**config.mk**
```make
export PLATFORM = asap7
export DESIGN_NAME = sig_rr_scheduler
export DESIGN_NICKNAME = d
export VERILOG_FILES = /design/src/rtl/sig_rr_scheduler.sv
export SDC_FILE = /design/constraint.sdc
export NUM_CORES = 1
export LEC_CHECK = 0
export ABC_AREA = 1
export BUFFER_PORTS_ARGS = -buffer_cell BUFx4_ASAP7_75t_R
export CAP_MARGIN = 30
export CELL_PAD_IN_SITES_DETAIL_PLACEMENT = 0
export CELL_PAD_IN_SITES_GLOBAL_PLACEMENT = 1
export CORE_UTILIZATION = 25
export CORNER = WC
export CTS_BUF_LIST = BUFx4_ASAP7_75t_R BUFx8_ASAP7_75t_R BUFx16f_ASAP7_75t_R
export DETAILED_ROUTE_END_ITERATION = 12
export GPL_TIMING_DRIVEN = 0
export HOLD_SLACK_MARGIN = 3.0
export PLACE_DENSITY = 0.6
export SLEW_MARGIN = 20
export SYNTH_ARGS = -nofsm -noshare
export SYNTH_HDL_FRONTEND = slang
export SYNTH_SLANG_ARGS = --single-unit
export TNS_END_PERCENT = 10
```
**constraint.sdc**
```tcl
# times in ps, capacitances in fF
create_clock -name clk -period 1145 [get_ports clk]
set_clock_uncertainty 20 [all_clocks]
set_input_delay 57.25 -clock clk [delete_from_list [all_inputs] [get_ports clk]]
set_output_delay 57.25 -clock clk [all_outputs]
set_load 2 [all_outputs]
```
**src/rtl/sig_rr_scheduler.sv**
```systemverilog
// -----------------------------------------------------------------------------
// sig_rr_scheduler
//
// Shares one sigmoid engine among N requesters using round-robin arbitration.
// One operation is in flight at a time: an operand is accepted from the winning
// requester, handed to the engine, and the engine result (or a quiet NaN when
// the engine does not answer in time) is returned tagged with the requester id.
//
// Ports
//   clk          rising-edge clock
//   rst          asynchronous reset, active-high
//   req_valid    [N]          per-requester operand valid, held until accepted
//   req_data     [N*DWIDTH]   operands, requester i at [i*DWIDTH +: DWIDTH]
//   req_ready    [N]          one-hot, one-cycle accept pulse
//   rsp_valid    result valid, held until rsp_ready
//   rsp_ready    consumer accepts the result
//   rsp_id       [IDW]        requester owning rsp_data
//   rsp_data     [DWIDTH]     engine result, or 32'h7FC00000 after a timeout
//   eng_start    engine start, high for the whole engine operation
//   eng_x        [DWIDTH]     engine operand, stable while eng_start is high
//   eng_valid    engine result valid (only looked at while waiting)
//   eng_y        [DWIDTH]     engine result
//   busy         high whenever the FSM is not idle
//   err_clr      synchronous clear of timeout_err
//   timeout_err  sticky timeout flag
//
// Handshakes: a requester transfer happens in the cycle req_ready[i] is high
// (req_valid[i] is already high by then and must stay high until it is); the
// response transfer happens on the rising edge where rsp_valid && rsp_ready,
// and rsp_valid/rsp_id/rsp_data hold their values until that edge.
// -----------------------------------------------------------------------------
module sig_rr_scheduler #(
  parameter int N       = 4,
  parameter int DWIDTH  = 32,
  parameter int TIMEOUT = 16,
  localparam int IDW    = $clog2(N)
) (
  input  logic                  clk,
  input  logic                  rst,
  input  logic [N-1:0]          req_valid,
  input  logic [N*DWIDTH-1:0]   req_data,
  output logic [N-1:0]          req_ready,
  output logic                  rsp_valid,
  input  logic                  rsp_ready,
  output logic [IDW-1:0]        rsp_id,
  output logic [DWIDTH-1:0]     rsp_data,
  output logic                  eng_start,
  output logic [DWIDTH-1:0]     eng_x,
  input  logic                  eng_valid,
  input  logic [DWIDTH-1:0]     eng_y,
  output logic                  busy,
  input  logic                  err_clr,
  output logic                  timeout_err
);

  localparam int TW = $clog2(TIMEOUT);

  localparam logic [2:0] S_IDLE  = 3'd0;
  localparam logic [2:0] S_ISSUE = 3'd1;
  localparam logic [2:0] S_WAIT  = 3'd2;
  localparam logic [2:0] S_RESP  = 3'd3;
  localparam logic [2:0] S_GAP   = 3'd4;

  localparam logic [DWIDTH-1:0] QNAN       = DWIDTH'(32'h7FC0_0000);
  localparam logic [TW-1:0]     TIMER_LAST = TW'(TIMEOUT - 1);

  logic [2:0]        state;
  logic [IDW-1:0]    last_grant;
  logic [TW-1:0]     timer;

  // ---------------------------------------------------------------------------
  // Round-robin pick: search starts one past the last completed grant and
  // wraps, so the requester just served has the lowest priority next time.
  // ---------------------------------------------------------------------------
  logic              pick_found;
  logic [IDW-1:0]    pick_id;
  logic [N-1:0]      pick_onehot;
  logic [DWIDTH-1:0] pick_data;

  always_comb begin
    pick_found = 1'b0;
    pick_id    = '0;
    for (int k = 1; k <= N; k++) begin
      if (!pick_found && req_valid[(int'(last_grant) + k) % N]) begin
        pick_found = 1'b1;
        pick_id    = IDW'((int'(last_grant) + k) % N);
      end
    end
  end

  always_comb begin
    pick_onehot          = '0;
    pick_onehot[pick_id] = 1'b1;
  end

  assign pick_data = req_data[int'(pick_id) * DWIDTH +: DWIDTH];

  // Timeout fires on the last allowed WAIT cycle; an engine answer arriving in
  // that same cycle wins and no error is raised.
  logic timeout_hit;
  assign timeout_hit = (state == S_WAIT) && !eng_valid && (timer == TIMER_LAST);

  // ---------------------------------------------------------------------------
  // Main FSM. Every output is a register updated on the transition into the
  // state where it must be visible, so outputs never glitch combinationally.
  // ---------------------------------------------------------------------------
  always_ff @(posedge clk or posedge rst) begin
    if (rst) begin
      state      <= S_IDLE;
      last_grant <= IDW'(N - 1);
      timer      <= '0;
      req_ready  <= '0;
      rsp_valid  <= 1'b0;
      rsp_id     <= '0;
      rsp_data   <= '0;
      eng_start  <= 1'b0;
      eng_x      <= '0;
      busy       <= 1'b0;
    end else begin
      // req_ready is a pulse: it only survives the single ISSUE cycle.
      req_ready <= '0;
      case (state)
        S_IDLE: begin
          if (pick_found) begin
            eng_x     <= pick_data;
            rsp_id    <= pick_id;
            req_ready <= pick_onehot;
            eng_start <= 1'b1;
            busy      <= 1'b1;
            timer     <= '0;
            state     <= S_ISSUE;
          end
        end
        S_ISSUE: begin
          timer <= '0;
          state <= S_WAIT;
        end
        S_WAIT: begin
          timer <= timer + 1'b1;
          if (eng_valid) begin
            rsp_data  <= eng_y;
            rsp_valid <= 1'b1;
            eng_start <= 1'b0;
            state     <= S_RESP;
          end else if (timeout_hit) begin
            rsp_data  <= QNAN;
            rsp_valid <= 1'b1;
            eng_start <= 1'b0;
            state     <= S_RESP;
          end
        end
        S_RESP: begin
          if (rsp_ready) begin
            rsp_valid  <= 1'b0;
            last_grant <= rsp_id;
            state      <= S_GAP;
          end
        end
        S_GAP: begin
          // One idle cycle with eng_start low so the engine sees a clean
          // falling edge before the next operation.
          busy  <= 1'b0;
          state <= S_IDLE;
        end
        default: begin
          req_ready <= '0;
          rsp_valid <= 1'b0;
          eng_start <= 1'b0;
          busy      <= 1'b0;
          state     <= S_IDLE;
        end
      endcase
    end
  end

  // Sticky error flag; a timeout in the same cycle as err_clr keeps it set.
  always_ff @(posedge clk or posedge rst) begin
    if (rst) begin
      timeout_err <= 1'b0;
    end else if (timeout_hit) begin
      timeout_err <= 1'b1;
    end else if (err_clr) begin
      timeout_err <= 1'b0;
    end
  end

endmodule

```
# After elaboration in Yosys (flattened, before gate mapping)

Cells that the tools add are included.

Add/sub/neg operators: 5
$lt $le $gt $ge: 6
Eq/ne operators: 8
Shifts and indexed selects: 1
Multiplexer cells: 44
Bitwise operators: 7
Reductions and logical operators: 29

Operator list:

| operator            | count |
|---|---|
| $shiftx 128x8->32   | 1 |
| $mux 32             | 2 |
| $mux 1              | 21 |
| $lt 3x4->1 const B  | 4 |
| $mux 3              | 4 |
| $mux 4              | 3 |
| $pmux 3 s4          | 1 |
| $pmux 4 s3          | 1 |
| $reduce_and 2->1    | 5 |
| $reduce_and 3->1    | 3 |
| $reduce_or 3->1     | 3 |
| $bmux 1 s2          | 4 |
| $mux 2              | 4 |
| $reduce_or 2->1     | 4 |
| $eq 3x2->1 const B  | 2 |
| $logic_and 1x1->1   | 6 |
| $pmux 1 s3          | 2 |
| $add 2x1->2 const B | 2 |
| $add 2x2->2 const B | 2 |
| $add 4x1->4 const B | 1 |
| $and 1x1->1 const A | 4 |
| $eq 4x4->1 const B  | 1 |
| $logic_not 1->1     | 4 |
| $ne 2x2->1 const B  | 2 |
| 11 further kinds    | 14 |

Flip-flop bits (word level): 83
Output and inout port bits: 74

# Longest topological paths before layout

Depth in word-level cells: 22
Mapped depth: 14
Depth with buffers taken out: 13

# Least setup slack after synthesis

Ideal clock, no wire load.

Path kind: register to register
Start: reg last_grant[0]
End: reg eng_x[1]
Library setup time: 37.7 ps
Arrival time: 503.9 ps
Slack: 583.4 ps
Stages on the path, launching flop included: 13
Period minus slack after synthesis: 561.6 ps
Path through: DFFASRHQNx1 > BUFx3 > BUFx6f > NAND2x1 > AOI21x1 > NOR2x1 > NAND2x1 > NAND3x2 > BUFx2 > NAND3x1 > AOI21x1 > NOR2x1 > AOI21x1

Word-level cells in the longest chain between the ends: 15
Elaborated cells on any way between the ends: 32

RTL lines:

| element                                                      | line   | RTL |
|---|---|---|
| start, declared                                              | 68     | `logic [IDW-1:0] last_grant;` |
| start signal, assigned                                       | 110    | `last_grant <= IDW'(N - 1);` |
| start signal, assigned                                       | 155    | `last_grant <= rsp_id;` |
| $add 2x1->2                                                  | 84, 86 |  |
| $bmux 1 s2                                                   | 84     | `if (!pick_found && req_valid[(int'(last_grant) + k) % N]) begin` |
| $mux 1 (implied by the code) (2 in series)                   | 84     |  |
| $mux 1                                                       | 84     |  |
| $logic_not 1->1                                              | 84     |  |
| $logic_and 1x1->1                                            | 84     |  |
| $mux 1                                                       | 84     |  |
| $logic_not 1->1                                              | 84     |  |
| $logic_and 1x1->1                                            | 84     |  |
| $mux 1                                                       | 84     |  |
| $logic_not 1->1                                              | 84     |  |
| $logic_and 1x1->1                                            | 84     |  |
| $mux 2 / $mux 1 (equally long branches)                      | 84     |  |
| $shiftx 128x8->32 / $reduce_and 2->1 (equally long branches) | --     |  |
| end signal, assigned                                         | 125    | `eng_x <= pick_data;` |
| end, declared                                                | 48     | `output logic [DWIDTH-1:0] eng_x,` |

Several ways; a longest one is shown, not always the timed one. The select of a mux whose other input is x is not followed.
A chain may end at the register's enable or synchronous reset.

# Worst setup path in the final report

Start: reg last_grant[0]
End: reg eng_x[14]

The elaborated chain is that of the path after synthesis.

==> run metrics <==
status=completed; GR Overflow Total=0; post-route insts no fill=1277; # nets final=1303; relative slew slack=0.593; DRC errors left=0; compound-gate portion of the synthesized area=0.283; Clk Latency, worst-skew pair=98 ps; share of post-route cells with drive strength above 1=0.407; Top FF cell, synth=DFFASRHQNx1; Top-Level Pins=243; Root Driver=BUFx4; hold wc startpoint=req_data[82]; crit path launch type=flop; post-synthesis simple-gate area fraction=0.259; clk buf depth=2; post-synth top area share=0.358; area delta synth->final=51.7%; top cells by area, synth=DFFASRHQNx1 (36%), AOI21x1 (14%), NAND3x1 (9.9%), NOR2x1 (9.5%), OAI21x1 (7.8%); Tmin final=672 ps; Largest stage delay, worst path=92 ps; biggest area consumer among synthesized cells=DFFASRHQNx1; clock transition at the registers of the reported paths=42 ps; vias per cell=5.90; Core Area=348 µm²; XOR/XNOR Fraction of Synth Area=0.00365; Die Area=431 µm²; Die Width=20.8 µm; post-route ant nets=0; Placed Cells=1121; leakage=1320 nW; vias in the first global route=7404; Max Clock Freq=1490 MHz; register area share after synthesis=0.358; total CTS buffers=9; Crit-path slowest cell=DFFASRHQNx1; final wirelength=2.80 mm; first-pass GRT wire length=4.21 mm; H-tree level count=3; FF+latch count, synth=83; M4 wire len=367 µm; CP arrival=722 ps; Synth Area per Inst=0.134 µm²; CTS tree=built; Slew @ Worst Pin=130 ps; synthesis warning total=1; post-synth cell types=32; CTS Sinks=83; CP most frequent cell=NOR2x1; crit end category=flop; largest net degree at the start of global routing=28; Gate Count Post-Synth=656; GRT Overall Usage=0.0797; max-cap violation count=0; row count=69; GP Congestion=0.538; Data required, critical path=1194 ps; Final Hold Vio Count=0; FF-to-FF Start=last_grant[0]; commonest cells in the netlist=INVx1 (108), AOI21x1 (102), NOR2x1 (95); number of diodes=0; total number of vias=7540; most frequent cell after synthesis=INVx1; R2R Setup Slk=473 ps; worst vdd ir=1460 µV; RSZ-0062 raised after global routing=false; design area=133 µm²; HPWL after detailed placement=2.22 mm; initial drt markers=77; synthesized cell area=87.9 µm²; WS Path Type=flop to flop; min-delay worst type=input port to flop; crit path max fanout=10; pwr dens=5230 mW/mm²; Hold Path Sink=eng_x[18]; Critical R2R Capture=eng_x[14]; combinational family with the most area after synthesis=compound AO/OA/AOI/OAI gates; placed cell area=121 µm²; Tcrit/Tclk final=0.587; Starting Density=0.253; setup TNS=0 ps; Max Slew Vio Count=0; adder-cell share of the synthesized area=0; Post-synth ARST share=1.00; WL M3=1.18 mm; Die Ht=20.8 µm; M2 Routed Length=1.14 mm; WL per Instance=2.19 µm; # Post-CTS Setup Buffers=0; final total power=0.697 mW; IO buf count=242; drt pass-1 iters=4; crit path cell chain=BUFx3 > INVx2 > NOR2x1 > NOR2x1 > NOR2x1 > NAND2x1 > NOR2x1 > NOR2x1 > BUFx2 > OAI21x1 > AOI21x1 > NOR2x1 > AOI21x1 > BUFx2; reg2reg path depth=14; Setup violations, final=0; Hold Crit Depth=5
[metrics by stage]
step | hold WS (ps) | utilization | setup slack, ps
floorplan | 48.9 | - | 558
global placement | 72.6 | 0.345 | 335
detailed placement | 62.9 | 0.348 | 502
CTS | 3.32 | 0.380 | 470
global route | 3.31 | 0.383 | 441
finish | 6.99 | 0.383 | 473
[worst max-delay path: cells and delay by family (launching register included)]
family / cells / cell delay [ps]
and+or+nand+nor: 7 / 254
buffers and inverters: 4 / 192
DFF: 1 / 92
AOI/OAI and AO/OA: 3 / 80
[flip-flops by register name (all words and copies together), names as in the netlist]
name and cells:
eng_x 32, rsp_data 32, req_ready 4, timer 4, state 3, last_grant 2
rsp_id 2, busy 1, eng_start 1, rsp_valid 1, timeout_err 1
[kinds of logic after synthesis]
family                 count (synthesis)
XOR/XNOR                               2
AO/OA/AOI/OAI                        211
buffers and inverters                155
other                                  1
AND/OR/NAND/NOR                      204
flip-flops                            83
[cells in the final DEF (no fill, tap or decap), drive strengths merged, types with 9 or more instances in the layout]
master and instances:
AO21 14, TIEHI 83, AOI21 102, BUF 441, OAI21 59, NOR2 96
NAND3 55, INV 114, AO22 23, AO221 9, NAND2 27, DFFASRHQN 83
[routing by layer]
metal,GRT usage,vias up,part of all wire
M1,-,3019,-
M2,0.181,4029,0.41
M3,0.140,407,0.42
M4,0.0497,85,0.13
M5,0.0233,0,0.039
M6,0,0,0
M7,0,-,0
[timing repair]
item | 4_1_cts | 5_1_grt
hold endpoints to repair | 125 | 22
gates resized for setup | 0 | 0
hold buffers | 124 | 16
[how the worst max path moves through the flow]
stage	start	endpoint	slack, ps	depth (start not counted)
after floorplan	rst	last_grant[0]	558	1
after global placement	rst	last_grant[0]	335	2
after detailed placement	last_grant[0]	eng_x[18]	502	13
after CTS	last_grant[0]	eng_x[14]	470	14
after global routing	last_grant[0]	eng_x[14]	441	14
final	last_grant[0]	eng_x[14]	473	14
[cell type report]
type                    count  area, µm²
plain buffers              46       3.65
clock buffers              10       1.09
clock inverters             6      0.787
fillers                  1818        215
inverters                 109       4.83
multi-input cells         417       48.0
flip-flops and latches     83       31.5
well taps                 138       4.02
tie cells                  83       3.63
repair buffers            385       35.9
[power breakdown]
| part | total [mW] | switching [mW] | internal [mW] | leakage (nW) |
|---|---|---|---|---|
| Combinational | 0.530 | 0.310 | 0.219 | 1100 |
| Clock | 0.0426 | 0.0266 | 0.0159 | 27.8 |
| Sequential | 0.124 | 0.0104 | 0.114 | 197 |
| Total | 0.697 | 0.347 | 0.348 | 1320 |
No activity file was read; power rests on OpenSTA's default activity.
